<file path="config.mk">
export PLATFORM = ihp-sg13g2
export DESIGN_NAME = servo_cmd_scheduler
export DESIGN_NICKNAME = d
export VERILOG_FILES = /design/src/rtl/servo_cmd_scheduler.sv
export SDC_FILE = /design/constraint.sdc
export NUM_CORES = 1
export LEC_CHECK = 0
export BUFFER_PORTS_ARGS = -buffer_cell sg13g2_buf_1
export CAP_MARGIN = 10
export CORE_MARGIN = 20
export CORE_UTILIZATION = 39
export CTS_BUF_LIST = sg13g2_buf_4 sg13g2_buf_8
export CTS_CLUSTER_DIAMETER = 30
export CTS_CLUSTER_SIZE = 5
export DETAILED_ROUTE_END_ITERATION = 16
export PLACE_DENSITY = 0.69
export SETUP_SLACK_MARGIN = 0.1
export SYNTH_ARGS = -nofsm -noshare
export SYNTH_HDL_FRONTEND = slang
export SYNTH_SLANG_ARGS = --single-unit
</file>
<file path="constraint.sdc">
create_clock -name clk50mhz -period 2.47 [get_ports clk50mhz]
set_clock_uncertainty 0.05 [all_clocks]
set_input_delay 0.494 -clock clk50mhz [delete_from_list [all_inputs] [get_ports clk50mhz]]
set_output_delay 0.494 -clock clk50mhz [all_outputs]
set_load 0.01 [all_outputs]
</file>
<file path="src/rtl/servo_cmd_scheduler.sv">
// Servo command scheduler: parses A5/CMD/VAL/SUM packets, slews per-channel positions once per frame.
// Build macro SERVO_INVERT_EN: position commits store 255 - VAL for mirrored mounts.
module servo_cmd_scheduler #(
  parameter int         NUM_CH         = 2,
  parameter int         FRAME_CYCLES   = 1000000,
  parameter int         BYTE_TIMEOUT   = 52080,
  parameter int         TIMEOUT_FRAMES = 50,
  parameter logic [7:0] CENTER         = 8'd128
) (
  input  logic                clk50mhz,
  input  logic                rst,
  input  logic                rx_valid,
  input  logic [7:0]          rx_byte,
  output logic                frame_tick,
  output logic [8*NUM_CH-1:0] pos_flat,
  output logic                link_ok,
  output logic                pkt_err
);
  localparam int FW = $clog2(FRAME_CYCLES + 1);
  localparam int GW = $clog2(BYTE_TIMEOUT + 1);
  localparam int SW = $clog2(TIMEOUT_FRAMES + 1);
  localparam logic [7:0] HDR = 8'hA5;

  typedef enum logic [1:0] {IDLE, GOT_HDR, GOT_CMD, GOT_VAL} parse_state_t;

  parse_state_t  state_reg, state_next;
  logic [FW-1:0] frame_cnt_reg;
  logic          frame_tick_reg;
  logic [GW-1:0] gap_cnt_reg;
  logic [SW-1:0] silence_reg;
  logic          link_ok_reg;
  logic          pkt_err_reg;
  logic [7:0]    cmd_reg;
  logic [7:0]    val_reg;
  logic [7:0]    sum_calc;
  logic [7:0]    val_eff;
  logic          cmd_ch_ok;
  logic          byte_timeout;
  logic          bad_pkt;
  logic          commit_pos;
  logic          commit_step;
  logic          commit;
  logic          fail_entry;

  // Tick is registered off the last count so it lands in the cycle the counter reads 0,
  // and the first pulse comes a full frame after reset release.
  always_ff @(posedge clk50mhz) begin
    if (rst) begin
      frame_cnt_reg  <= '0;
      frame_tick_reg <= 1'b0;
    end else begin
      frame_tick_reg <= (frame_cnt_reg == FW'(FRAME_CYCLES - 1));
      if (frame_cnt_reg == FW'(FRAME_CYCLES - 1))
        frame_cnt_reg <= '0;
      else
        frame_cnt_reg <= frame_cnt_reg + FW'(1);
    end
  end

  assign sum_calc  = cmd_reg + val_reg;
  assign cmd_ch_ok = ({1'b0, cmd_reg[6:0]} < 8'(NUM_CH));

`ifdef SERVO_INVERT_EN
  assign val_eff = 8'hFF - val_reg;
`else
  assign val_eff = val_reg;
`endif

  always_ff @(posedge clk50mhz) begin
    if (rst) begin
      state_reg   <= IDLE;
      gap_cnt_reg <= '0;
      cmd_reg     <= '0;
      val_reg     <= '0;
      pkt_err_reg <= 1'b0;
    end else begin
      state_reg   <= state_next;
      pkt_err_reg <= bad_pkt | byte_timeout;
      if (rx_valid || state_reg == IDLE)
        gap_cnt_reg <= '0;
      else
        gap_cnt_reg <= gap_cnt_reg + GW'(1);
      if (rx_valid && state_reg == GOT_HDR)
        cmd_reg <= rx_byte;
      if (rx_valid && state_reg == GOT_CMD)
        val_reg <= rx_byte;
    end
  end

  always_comb begin
    state_next   = state_reg;
    byte_timeout = 1'b0;
    bad_pkt      = 1'b0;
    commit_pos   = 1'b0;
    commit_step  = 1'b0;
    if (state_reg != IDLE && !rx_valid && gap_cnt_reg == GW'(BYTE_TIMEOUT - 1)) begin
      byte_timeout = 1'b1;
      state_next   = IDLE;
    end else if (rx_valid) begin
      case (state_reg)
        IDLE:    if (rx_byte == HDR) state_next = GOT_HDR;
        GOT_HDR: state_next = GOT_CMD;
        GOT_CMD: state_next = GOT_VAL;
        GOT_VAL: begin
          state_next = IDLE;
          if (rx_byte != sum_calc)
            bad_pkt = 1'b1;
          else if (!cmd_reg[7] && cmd_ch_ok)
            commit_pos = 1'b1;
          else if (cmd_reg[7] && cmd_ch_ok)
            commit_step = 1'b1;
          else
            bad_pkt = 1'b1;
        end
        default: state_next = IDLE;
      endcase
    end
  end

  assign commit = commit_pos | commit_step;
  // A commit landing on the failsafe frame keeps the link alive and suppresses the recentre.
  assign fail_entry = frame_tick_reg && !commit &&
                      (silence_reg == SW'(TIMEOUT_FRAMES - 1));

  always_ff @(posedge clk50mhz) begin
    if (rst) begin
      silence_reg <= '0;
      link_ok_reg <= 1'b0;
    end else begin
      if (commit)
        silence_reg <= '0;
      else if (frame_tick_reg && silence_reg != SW'(TIMEOUT_FRAMES))
        silence_reg <= silence_reg + SW'(1);
      if (commit)
        link_ok_reg <= 1'b1;
      else if (fail_entry)
        link_ok_reg <= 1'b0;
    end
  end

  genvar gi;
  generate
    for (gi = 0; gi < NUM_CH; gi++) begin : g_ch
      logic [7:0]        pos_reg;
      logic [7:0]        target_reg;
      logic [3:0]        step_reg;
      logic signed [8:0] diff;
      logic [7:0]        mag;
      logic [7:0]        move;
      logic              ch_hit;

      assign ch_hit = (cmd_reg[6:0] == 7'(gi));

      always_comb begin
        diff = $signed({1'b0, target_reg}) - $signed({1'b0, pos_reg});
        mag  = diff[8] ? 8'(-diff) : 8'(diff);
        move = (mag < {4'b0, step_reg}) ? mag : {4'b0, step_reg};
      end

      // Slew reads the pre-edge target/step, so a same-cycle commit takes effect next frame.
      always_ff @(posedge clk50mhz) begin
        if (rst) begin
          pos_reg    <= CENTER;
          target_reg <= CENTER;
          step_reg   <= 4'd1;
        end else begin
          if (frame_tick_reg)
            pos_reg <= diff[8] ? (pos_reg - move) : (pos_reg + move);
          if (commit_pos && ch_hit)
            target_reg <= val_eff;
          else if (fail_entry)
            target_reg <= CENTER;
          if (commit_step && ch_hit)
            step_reg <= (val_reg[3:0] == 4'd0) ? 4'd1 : val_reg[3:0];
        end
      end

      assign pos_flat[8*gi +: 8] = pos_reg;
    end
  endgenerate

  assign frame_tick = frame_tick_reg;
  assign link_ok    = link_ok_reg;
  assign pkt_err    = pkt_err_reg;

endmodule
</file>
==> Word-level counts from Yosys, hierarchy flattened <==
Index checks and enable logic that the tools add are counted.
{ "op_classes": {"add_sub_neg": 12, "order_cmp": 3, "eq_ne": 11, "n_mux": 32, "bitwise": 2, "reduce_logical": 29} }
{ "op_table": {"columns": ["operator", "count"], "rows": [
  ["$mux 8", 9],
  ["$add 8x8->8", 3],
  ["$add 20x1->20 const B", 1],
  ["$eq 20x20->1 const B", 1],
  ["$mux 1", 20],
  ["$sub 8x8->9", 2],
  ["$add 16x1->16 const B", 1],
  ["$eq 16x16->1 const B", 1],
  ["$lt 8x4->1", 2],
  ["$neg 8->8", 2],
  ["$sub 8x8->8", 2],
  ["$logic_and 1x1->1", 13],
  ["$eq 8x8->1 const B", 1],
  ["$ne 8x8->1", 1],
  ["$pmux 2 s4", 1],
  ["$reduce_bool 2->1", 4],
  ["$reduce_or 2->1", 4],
  ["$eq 7x1->1 const B", 1],
  ["$logic_not 7->1", 1],
  ["$lt 7x2->1 const B", 1],
  ["$add 6x1->6 const B", 1],
  ["$eq 6x6->1 const B", 1],
  ["$ne 6x6->1 const B", 1],
  ["$eq 2x2->1 const B", 2],
  ["other kinds (10)", 13]
]} }
{ "totals": {"reg_bits": 103, "inputBits": 11, "out_inout_bits": 19, "word_cells": 104} }

==> Longest topological paths before layout <==
Gate-level depths: netlist (run 1).
{ "logic_depth": {"depth_word": 14, "ltp_mapped": 20, "ltp_nobuf": 13} }

==> Least setup slack after synthesis (run 1) <==
Ideal clock, no wire load.
{ "synth_timing": {"path_kind": "register to register", "start": "reg g_ch[1].pos_reg[0]", "end": "reg g_ch[1].pos_reg[6]", "setup_ns": 0.122, "arrival_time_ns": 2.360, "required_ns": 2.298, "setup_slack_ns": -0.062, "path_stages_with_launch": 18, "path_buffers": 4, "period_less_slack_ns": 2.532, "path_cell_list": "dfrbpq_1 buf_16 nor2b_2 a221oi_1 buf_4 o21ai_1 nand3_1 buf_4 a22oi_1 mux2_2 a221oi_1 o21ai_1 buf_4 a21o_1 o21ai_1 a21oi_2 mux2_1 mux2_1"} }
{ "synth_between": {"elab_chain_cells": 7, "word_cells_on_any_way": 8, "cone_classes": "4 x add/sub; 1 x order compare; 3 x mux"} }
{ "synth_rtl": {"columns": ["element", "line", "rtl"], "rows": [
  ["from (decl)", "144", "logic [7:0] pos_reg;"],
  ["from (signal assigned)", "168", "pos_reg <= diff[8] ? (pos_reg - move) : (pos_reg + move);"],
  ["$sub 8x8->9", "155", "diff = $signed({1'b0, target_reg}) - $signed({1'b0, pos_reg});"],
  ["$neg 8->8", "156", "mag = diff[8] ? 8'(-diff) : 8'(diff);"],
  ["$mux 8", "156", null],
  ["$lt 8x4->1", "157", "move = (mag < {4'b0, step_reg}) ? mag : {4'b0, step_reg};"],
  ["$mux 8", "157", null],
  ["$add 8x8->8 / $sub 8x8->8 (equally long branches)", "168", null],
  ["$mux 8 (*)", "168", null]
]} }
Mark *: on every way between the ends. The rest lies on a longest branch, timed or not.
A chain may end at the register's enable or synchronous reset.

==> Worst setup path after layout (run 1) <==
{ "layout_timing": {"start": "reg g_ch[1].pos_reg[0]", "end": "reg g_ch[1].pos_reg[3]"} }
Same word-level chain as after synthesis.

==> flow_metrics.env, run 1 <==
export IMPL_wire_length_of_the_first_global_routing_pass_um=44200
export IMPL_critical_path_peak_fanout=4
export IMPL_run_status="complete, but fails checks"
export IMPL_min_delay_start="gap_cnt_reg[0]$_SDFF_PP0_"
export IMPL_post_dp_cell_area_um2=15400
export IMPL_critical_path_startpoint_type="register"
export IMPL_fin_crit_sh_pct=100
export IMPL_grt_max_degree=17
export IMPL_vias_per_cell=5.80
export IMPL_failed_checks="max-fanout violations, negative setup slack"
export IMPL_timing_final_hold_violations=0
export IMPL_switching_power_uw=502
export IMPL_antenna_found_initial=0
export IMPL_floorplan_die_height_um=232
export IMPL_timing_critical_path_from="g_ch[1].pos_reg[0]$_SDFFE_PP0P_"
export IMPL_worst_r2r_setup_slack_ns=-0.002
export IMPL_slew_viol_final=0
export IMPL_floorplan_die_area_um2=54000
export IMPL_rows=50
export IMPL_postSynthCellCount=1057
export IMPL_largest_reg_flops=20
export IMPL_worstHoldPathType="reg -> reg"
export IMPL_netlist_top_cell_by_area="dfrbpq_1"
export IMPL_synth_top_area_share_pct=35.0
export IMPL_final_cell_count_no_fill=1312
export IMPL_switching_share_of_power_pct=15.2
export IMPL_post_synth_cell_area_avg_um2=13.7
export IMPL_routed_via_count=7613
export IMPL_num_antenna_cells=0
export IMPL_cts_sink_count=103
export IMPL_cap_violations=0
export IMPL_setup_viol=1
export IMPL_insertion_delay_ns=0.23
export IMPL_slew_limit_headroom_pct=84.3
export IMPL_hpwlAfterDp_um=21200
export IMPL_power_density_nw_per_um2=202
export IMPL_drt_drc_violations_left=0
export IMPL_power_internal_mw=2.80
export IMPL_regToRegStartpoint="g_ch[1].pos_reg[0]$_SDFFE_PP0P_"
export IMPL_critPathRequiredTime_ns=2.53
export IMPL_final_routed_wirelength_across_all_metal_layers_um=27300
export IMPL_drt_iter0_drc=451
export IMPL_layout_drive_gt1_share_pct=6.71
export IMPL_number_of_buffers_inserted_by_port_buffering=29
export IMPL_critical_path_class="reg -> reg"
export IMPL_fmax_ghz=0.405
export IMPL_synthTopCellsByArea="dfrbpq_1, nor2_1, nand2_1"
export IMPL_post_synth_most_frequent_cells="nor2_1, nand2_1, dfrbpq_1"
export IMPL_grt_pass1_vias=7464
export IMPL_fanout_violations=1
export IMPL_timing_setup_tns_ns=-0.00176
export IMPL_gp_congestion=0.497
export IMPL_num_io_pins=30
export IMPL_clk_transition_reported_paths_ns=0.04
export IMPL_tritoncts_num_buffers=17
export IMPL_start_util_pct=39.8
export IMPL_worstPathArrival_ns=2.53
export IMPL_floorplan_core_area_um2=36300
export IMPL_global_route_overflow_total=0
export IMPL_syn_to_final_growth_pct=13.6
export IMPL_cts_root_buf="buf_8"
export IMPL_seq_area_um2=5060
export IMPL_power_clock_fraction_pct=28.7
export IMPL_detailedRoute_firstPassIterationCount=5
export IMPL_wl_per_cell_um=20.8
export IMPL_max_vdd_ir_drop_mv=3.31
export IMPL_critical_path_endpoint_type="register"
export IMPL_die_w_um=232
export IMPL_tritoncts="done"
export IMPL_numPlacedInstances=1226
export IMPL_post_route_util_pct=45.2
export IMPL_multiInputGateArea_um2=8230
export IMPL_well_tap_count=0
export IMPL_yosysMostFrequentCell="nor2_1"
export IMPL_yosysSeqAreaShare_pct=35.0
export IMPL_share_seq_of_total_power_pct=68.1
export IMPL_synth_lib_cells_used_distinct=40
export IMPL_final_antenna_net_count=0
export IMPL_num_fill_cells=2246
export IMPL_postCtsHoldBufs=0
export IMPL_cts_max_path_buffers=2
export IMPL_grt_use_total_pct=6.64
export IMPL_synthFlopType="dfrbpq_1"
export IMPL_cts_htree_levels=4
export IMPL_grt_setup_unrepaired="true"
export IMPL_design_final_nets=1310
export IMPL_cell_leakage_power_nw=1300
export IMPL_power_share_combinational_pct=3.2
export IMPL_ys_warnings_count=1
export IMPL_seq_cells_post_synth=103
export IMPL_postLayoutCellArea_um2=16400
export IMPL_synthesis_area_um2=14400
export IMPL_worst_slew_pin_slew_ns=0.394
export IMPL_finalCriticalPeriod_ns=2.47
export IMPL_final_critical_path_setup_slack_ns=-0.00176
[worst max-delay path, stage by stage (launching register included)]
cell and delay (ns):
dfrbpq_2 0.18, nor2b_2 0.11, a221oi_1 0.11, o21ai_1 0.15
nand3_1 0.18, a22oi_1 0.17, mux2_2 0.22, a221oi_1 0.16
o21ai_1 0.11, buf_2 0.11, buf_1 0.07, a21o_1 0.11
o21ai_1 0.09, buf_2 0.12, buf_1 0.08, xnor2_1 0.10
or3_1 0.15, a21oi_1 0.07
[routing by layer]
layer	track usage, %	up-vias	wire length [um]
Metal5	0	-	6
Metal4	0.226	2	1070
Metal3	10.5	211	11600
Metal2	16.4	3345	14600
Metal1	-	4055	-
[cell usage in the layout (no fill, tap or decap), types with 20 or more instances in the layout]
cell,Yosys,routed
mux2_1,24,23
buf_1,53,184
a21oi_1,66,62
o21ai_1,80,80
tiehi,1,103
xor2_1,24,24
nand3_1,66,66
a21o_1,25,25
xnor2_1,53,53
nand4_1,28,28
buf_2,9,20
nor3_1,23,22
nand2_1,108,107
inv_1,47,61
or2_1,22,22
dfrbpq_1,103,97
and2_1,25,24
nand2b_1,34,34
nor2b_1,30,28
nor2_1,113,108
[final timing paths]
| kind | end | depth (start not counted) |
|---|---|---|
| max | g_ch[1].pos_reg[3]$_SDFFE_PP0P_ | 17 |
| min | gap_cnt_reg[0]$_SDFF_PP0_ | 1 |
| max reg2reg | g_ch[1].pos_reg[3]$_SDFFE_PP0P_ | 17 |
| min reg2reg | gap_cnt_reg[0]$_SDFF_PP0_ | 1 |
[what timing repair did]
item | 4_1_cts | 5_1_grt
setup buffers | 27 | 27
endpoints found under the setup margin | 10 | 39
gates resized for setup | 13 | 23
pin swaps | 34 | 45
[per-stage QoR]
stage	power, mW	hold slack, ns	setup slack (ns)
CTS	3.33	0.250	0.0443
global route	3.41	0.270	-0.159
global placement	2.37	0.235	-0.0289
floorplan	2.35	0.220	-0.0160
finish	3.31	0.249	-0.00176
detailed placement	2.37	0.241	-0.0908
[final cells by class]
type / count / share of cell area [%]
multi-input combinational: 816 / 50.2
sequential: 103 / 30.8
timing repair buffer: 211 / 9.92
tie: 103 / 4.56
clock buffer: 17 / 2.45
inverter: 47 / 1.57
clock inverter: 15 / 0.498
[power groups by stage]
stage	clock network, mW	registers (mW)	logic (mW)
5_1_grt	1.04	2.25	0.121
6_report	0.948	2.25	0.107
2_1_floorplan	0	2.27	0.0795
4_1_cts	0.974	2.25	0.101
3_5_place_dp	0	2.28	0.0986
3_3_place_gp	0	2.28	0.0975
[cell families (layout without fill, tap and decap cells)]
logic type                after synthesis  in the layout  share of synthesized area, %
other                                   1            103                        0.0503
xor gates and xnor gates               77             77                          7.74
muxes                                  26             26                          3.29
buffers and inverters                 137            290                          8.59
AOI/OAI and AO/OA                     209            209                          14.7
and+or+nand+nor                       504            504                          30.6
DFF                                   103            103                          35.0
Power figures use the tool's default switching activity.
==> run 2: changes to the inputs <==
ABC_AREA = 1   (was unset)
PLACE_DENSITY = 0.7   (was 0.69)
==> flow_metrics.env, run 2 <==
export IMPL_most_common_cell_after_layout_fill_and_taps_aside="buf_1"
export IMPL_synth_lib_cells_used_distinct=30
export IMPL_slowest_delay_ns=0.20
export IMPL_cts_root_buf="buf_8"
export IMPL_reg2reg_depth=33
export IMPL_floorplan_die_area_um2=44700
export IMPL_worstHoldPathType="reg -> reg"
export IMPL_num_fill_cells=1737
export IMPL_critical_path_class="reg -> reg"
export IMPL_synthTopCellsByArea="dfrbpq_1, nand2_1, nor2_1"
export IMPL_grt_max_degree=17
export IMPL_well_tap_count=0
export IMPL_gp_congestion=0.465
export IMPL_holdWs_ns=0.206
export IMPL_slew_limit_headroom_pct=90.0
export IMPL_run_status="complete, but fails checks"
export IMPL_metal3RoutedLength_um=8620
export IMPL_post_synth_most_frequent_cells="nand2_1, dfrbpq_1, inv_1"
export IMPL_design_final_nets=1171
export IMPL_fmax_ghz=0.357
export IMPL_cell_leakage_power_nw=923
export IMPL_path_buf_inv=7
export IMPL_timing_final_hold_violations=0
export IMPL_routed_via_count=5956
export IMPL_syn_to_final_growth_pct=26.9
export IMPL_fin_crit_sh_pct=113
export IMPL_critical_path_peak_fanout=6
export IMPL_layout_drive_gt1_share_pct=14.2
export IMPL_wl_metal2_um=11700
export IMPL_grt_setup_unrepaired="true"
export IMPL_largest_reg_flops=20
export IMPL_grt_pass1_vias=5884
export IMPL_wl_per_cell_um=17.9
export IMPL_detailedRoute_firstPassIterationCount=4
export IMPL_yosysSeqAreaShare_pct=44.0
export IMPL_yosysMostFrequentCell="nand2_1"
export IMPL_fanout_violations=1
export IMPL_layout_cells_most_common_list="buf_1, tiehi, inv_1"
export IMPL_drt_iter0_drc=293
export IMPL_finalCriticalPeriod_ns=2.80
export IMPL_insertion_delay_ns=0.23
export IMPL_final_critical_path_setup_slack_ns=-0.328
export IMPL_power_density_nw_per_um2=224
export IMPL_timing_critical_path_slowest_stage_cell="dfrbpq_2"
export IMPL_wire_length_of_the_first_global_routing_pass_um=33800
export IMPL_cap_violations=0
export IMPL_critical_path_startpoint_type="register"
export IMPL_worst_slew_pin_slew_ns=0.252
export IMPL_metal4WireLength_um=589
export IMPL_drt_drc_violations_left=0
export IMPL_num_antenna_cells=0
export IMPL_postSynthCellCount=828
export IMPL_post_synth_cell_area_avg_um2=13.9
export IMPL_floorplan_die_height_um=212
export IMPL_seq_cells_post_synth=103
export IMPL_worstHoldPathCells=1
export IMPL_critPathTopFamily="simple AND/OR/NAND/NOR gates"
export IMPL_cts_sink_count=103
export IMPL_number_of_buffers_inserted_by_port_buffering=29
export IMPL_tritoncts_num_buffers=17
export IMPL_vias_per_cell=5.08
export IMPL_clk_transition_reported_paths_ns=0.04
export IMPL_synthFlopType="dfrbpq_1"
export IMPL_critical_path_top_cell_by_count="nand2_2"
export IMPL_tritoncts="done"
export IMPL_global_route_overflow_total=0
export IMPL_synthesis_area_um2=11500
export IMPL_postCtsHoldBufs=0
export IMPL_cts_htree_levels=4
export IMPL_num_io_pins=30
export IMPL_critical_path_endpoint_type="register"
export IMPL_floorplan_core_area_um2=28500
export IMPL_setup_viol=12
export IMPL_critPathRequiredTime_ns=2.54
export IMPL_max_vdd_ir_drop_mv=4.42
export IMPL_slew_viol_final=0
export IMPL_rows=44
export IMPL_final_routed_wirelength_across_all_metal_layers_um=21000
export IMPL_grt_use_total_pct=6.32
export IMPL_netlist_top_cell_by_area="dfrbpq_1"
export IMPL_pre_cts_setup_slack_ns=-0.279
export IMPL_worstSetupPathDepth=33
export IMPL_worstPathArrival_ns=2.87
export IMPL_ys_warnings_count=1
export IMPL_failed_checks="max-fanout violations, negative setup slack"
export IMPL_synth_top_area_share_pct=44.0
export IMPL_antenna_found_initial=0
export IMPL_hpwlAfterDp_um=15900
export IMPL_start_util_pct=40.3
export IMPL_final_antenna_net_count=0
export IMPL_cts_max_path_buffers=2
export IMPL_die_w_um=212
-- run 2: changes by cell type after synthesis, sizes merged, moves of 16 or more --
cell    delta
nand2     +56
nand3     -36
inv       +55
nand2b    -22
nor3      +28
a21o      -26
nor2      -16
mux2      -26
o21ai     -26
buf       -68
or2       -21
and2      -24
-- run 2: worst paths after layout --
path                                                       from                              end  slack [ns]
worst max-delay path            g_ch[1].pos_reg[0]$_SDFFE_PP0P_  g_ch[1].pos_reg[6]$_SDFFE_PP0P_       -0.33
worst min-delay path                frame_cnt_reg[0]$_SDFF_PP0_      frame_cnt_reg[0]$_SDFF_PP0_        0.21
worst max register to register  g_ch[1].pos_reg[0]$_SDFFE_PP0P_  g_ch[1].pos_reg[6]$_SDFFE_PP0P_       -0.33
worst min register to register      frame_cnt_reg[0]$_SDFF_PP0_      frame_cnt_reg[0]$_SDFF_PP0_        0.21
-- run 2: worst reg2reg max path: cells and delay by family, from the launching register on --
| kind | cells | stage delay (ns) |
|---|---|---|
| AOI/OAI and AO/OA | 4 | 0.37 |
| xor gates and xnor gates | 1 | 0.11 |
| buffers and inverters | 7 | 0.49 |
| DFF | 1 | 0.20 |
| and+or+nand+nor | 21 | 1.48 |
-- run 2: kinds of logic after synthesis --
logic type | count (synthesis) | share of synthesized area [%]
other | 1 | 0.0632
buffers and inverters | 124 | 6.51
AND/OR/NAND/NOR | 402 | 29.9
AO/OA/AOI/OAI | 127 | 10.5
flip-flops | 103 | 44.0
XOR/XNOR | 71 | 8.98
-- run 2: final cells by class --
class | instances | area [um^2] | area share (%)
multi-input cells | 600 | 5880 | 40.3
clock inverters | 15 | 81.6 | 0.561
clock buffers | 17 | 401 | 2.75
inverters | 102 | 601 | 4.12
repair buffers | 233 | 1800 | 12.4
flip-flops and latches | 103 | 5060 | 34.7
tie cells | 103 | 748 | 5.13
-- run 2: where the power goes --
group	internal, mW	switching, mW	total [mW]
logic	0.0130	0.0476	0.0608
registers	2.25	0.00140	2.25
clock network	0.521	0.436	0.958
-- run 2: what timing repair did --
item | 4_1_cts | 5_1_grt
setup buffers | 43 | 22
setup endpoints to repair | 39 | 50
resized for setup | 22 | 53
pin swaps | 29 | 36
-- run 2: stage by stage --
stage / cells / area [um^2] / utilization, % / power [mW] / TNS (ns)
2_1_floorplan: 930 / 12200 / - / 2.31 / -0.869
3_3_place_gp: 1076 / 13300 / 46.7 / 2.33 / -1.33
3_5_place_dp: 1076 / 13300 / 46.7 / 2.33 / -2.27
4_1_cts: 1151 / 14200 / 49.7 / 3.29 / -2.10
5_1_grt: 1173 / 14600 / 51.1 / 3.37 / -7.85
6_report: 1173 / 14600 / 51.1 / 3.27 / -2.87
-- run 2: routing by layer --
| metal | global-route usage, % | vias to the layer above | part of all wire (%) |
|---|---|---|---|
| Metal2 | 16.0 | 2523 | 56 |
| Metal4 | 0 | 3 | 2.8 |
| Metal1 | - | 3342 | - |
| Metal5 | 0 | - | 0.23 |
| Metal3 | 9.93 | 88 | 41 |
==> run 3: changes to the inputs <==
--- a/constraint.sdc
+++ b/constraint.sdc
@@ -4,2 +4,2 @@
 set_output_delay 0.494 -clock clk50mhz [all_outputs]
-set_load 0.01 [all_outputs]
+set_load 0.005 [all_outputs]
==> flow_metrics.env, run 3 (synthesis gave the netlist of run 2 again) <==
export IMPL_max_vdd_ir_drop_mv=4.32
export IMPL_postCtsHoldBufs=0
export IMPL_tritoncts="done"
export IMPL_critical_path_peak_fanout=5
export IMPL_hpwlAfterDp_um=16000
export IMPL_wl_metal2_um=12000
export IMPL_run_status="complete, but fails checks"
export IMPL_final_critical_path_setup_slack_ns=-0.372
export IMPL_worst_slew_pin_slew_ns=0.221
export IMPL_cts_root_buf="buf_8"
export IMPL_fmax_ghz=0.352
export IMPL_fin_crit_sh_pct=115
export IMPL_clk_transition_reported_paths_ns=0.03
export IMPL_detailedRoute_firstPassIterationCount=5
export IMPL_worstHoldPathType="reg -> reg"
export IMPL_slowest_delay_ns=0.19
export IMPL_seq_area_um2=5060
export IMPL_most_common_cell_after_layout_fill_and_taps_aside="buf_1"
export IMPL_metal3RoutedLength_um=8510
export IMPL_critical_path_top_cell_by_count="nand2_2"
export IMPL_power_internal_mw=2.78
export IMPL_metal4WireLength_um=875
export IMPL_multiInputGateArea_um2=5930
export IMPL_share_seq_of_total_power_pct=68.8
export IMPL_power_share_combinational_pct=1.9
export IMPL_grt_max_degree=17
export IMPL_worstPathArrival_ns=2.91
export IMPL_grt_setup_unrepaired="true"
export IMPL_die_w_um=212
export IMPL_critPathRequiredTime_ns=2.54
export IMPL_gp_congestion=0.465
export IMPL_drt_drc_violations_left=0
export IMPL_timing_critical_path_slowest_stage_cell="dfrbpq_2"
export IMPL_well_tap_count=0
export IMPL_syn_to_final_growth_pct=29.0
export IMPL_pre_cts_setup_slack_ns=-0.345
export IMPL_antenna_found_initial=0
export IMPL_cts_sink_count=103
export IMPL_rows=44
export IMPL_floorplan_core_area_um2=28500
export IMPL_final_antenna_net_count=0
export IMPL_vias_per_cell=5.04
export IMPL_setup_viol=14
export IMPL_layout_drive_gt1_share_pct=15.5
export IMPL_switching_power_uw=484
export IMPL_floorplan_die_area_um2=44700
export IMPL_grt_pass1_vias=5801
export IMPL_top_signal_layer_used="Metal4"
export IMPL_switching_share_of_power_pct=14.8
export IMPL_finalCriticalPeriod_ns=2.84
export IMPL_routed_via_count=6037
export IMPL_critical_path_class="reg -> reg"
export IMPL_drt_iter0_drc=260
export IMPL_tritoncts_num_buffers=17
export IMPL_wire_length_of_the_first_global_routing_pass_um=33900
export IMPL_power_density_nw_per_um2=221
export IMPL_cts_max_path_buffers=2
export IMPL_num_fill_cells=1670
export IMPL_slew_limit_headroom_pct=91.2
export IMPL_grt_use_total_pct=6.33
export IMPL_critical_path_startpoint_type="register"
export IMPL_global_route_overflow_total=0
export IMPL_design_final_nets=1195
export IMPL_worst_r2r_setup_slack_ns=-0.37
export IMPL_number_of_buffers_inserted_by_port_buffering=29
export IMPL_failed_checks="max-fanout violations, negative setup slack"
export IMPL_final_cell_count_no_fill=1197
export IMPL_final_routed_wirelength_across_all_metal_layers_um=21400
export IMPL_timing_final_hold_violations=0
export IMPL_wl_per_cell_um=17.9
export IMPL_power_clock_fraction_pct=29.3
export IMPL_cap_violations=0
export IMPL_fanout_violations=1
export IMPL_post_route_util_pct=51.9
export IMPL_start_util_pct=40.3
export IMPL_critical_path_endpoint_type="register"
export IMPL_num_antenna_cells=0
export IMPL_cts_htree_levels=4
export IMPL_cell_leakage_power_nw=922
export IMPL_floorplan_die_height_um=212
export IMPL_num_io_pins=30
export IMPL_insertion_delay_ns=0.24
export IMPL_layout_cells_most_common_list="buf_1, tiehi, inv_1"
export IMPL_slew_viol_final=0
export IMPL_largest_reg_flops=20
export IMPL_numPlacedInstances=1081
## run 3: cell count changes in the layout (fill, tap and decap cells not counted), sizes merged
cell | previous run | this run
buf | 250 | 274
## run 3: worst paths after layout
kind	startpoint	end	cells past startpoint
min	frame_cnt_reg[0]$_SDFF_PP0_	frame_cnt_reg[0]$_SDFF_PP0_	1
max	g_ch[1].pos_reg[1]$_SDFFE_PP0P_	g_ch[1].pos_reg[6]$_SDFFE_PP0P_	35
min reg2reg	frame_cnt_reg[0]$_SDFF_PP0_	frame_cnt_reg[0]$_SDFF_PP0_	1
max reg2reg	g_ch[1].pos_reg[1]$_SDFFE_PP0P_	g_ch[1].pos_reg[6]$_SDFFE_PP0P_	35
## run 3: through the flow
stage	power [mW]	hold WS [ns]	setup TNS [ns]	cell area, um^2
CTS	3.29	0.220	-2.38	14400
global placement	2.33	0.208	-1.30	13400
global route	3.36	0.219	-9.49	14800
detailed placement	2.33	0.210	-2.38	13400
floorplan	2.31	0.196	-0.806	12200
finish	3.26	0.211	-3.64	14800
## run 3: metal layers
metal	vias up	track usage (%)
Metal1	3381	-
Metal2	2533	16.6
Metal3	123	9.50
Metal4	0	0
Metal5	-	0
## run 3: critical path, delay by kind of cell, from the launching register on
kind	cells	cell delay, ns
DFF	1	0.19
and+or+nand+nor	27	1.73
xor gates and xnor gates	2	0.26
AOI/OAI and AO/OA	2	0.22
buffers and inverters	4	0.29
## run 3: power groups by stage
stage	combinational, mW	sequential (mW)	clock [mW]
after floorplan	0.0381	2.27	0
after global placement	0.0562	2.27	0
after detailed placement	0.0567	2.27	0
after CTS	0.0577	2.25	0.989
after global routing	0.0719	2.24	1.05
final	0.0621	2.25	0.955
## run 3: timing repair
item | 4_1_cts | 5_1_grt
pin swaps | 30 | 41
gates resized for setup | 33 | 59
endpoints found under the setup margin | 40 | 49
setup buffers | 58 | 26
hold endpoints to repair | 0 | 0
## run 3: layout make-up
class                      count  area share (%)
multi-input combinational    600            40.1
sequential                   103            34.2
timing repair buffer         257            13.4
tie                          103            5.05
inverter                     102            4.07
clock buffer                  17            2.71
clock inverter                15           0.552
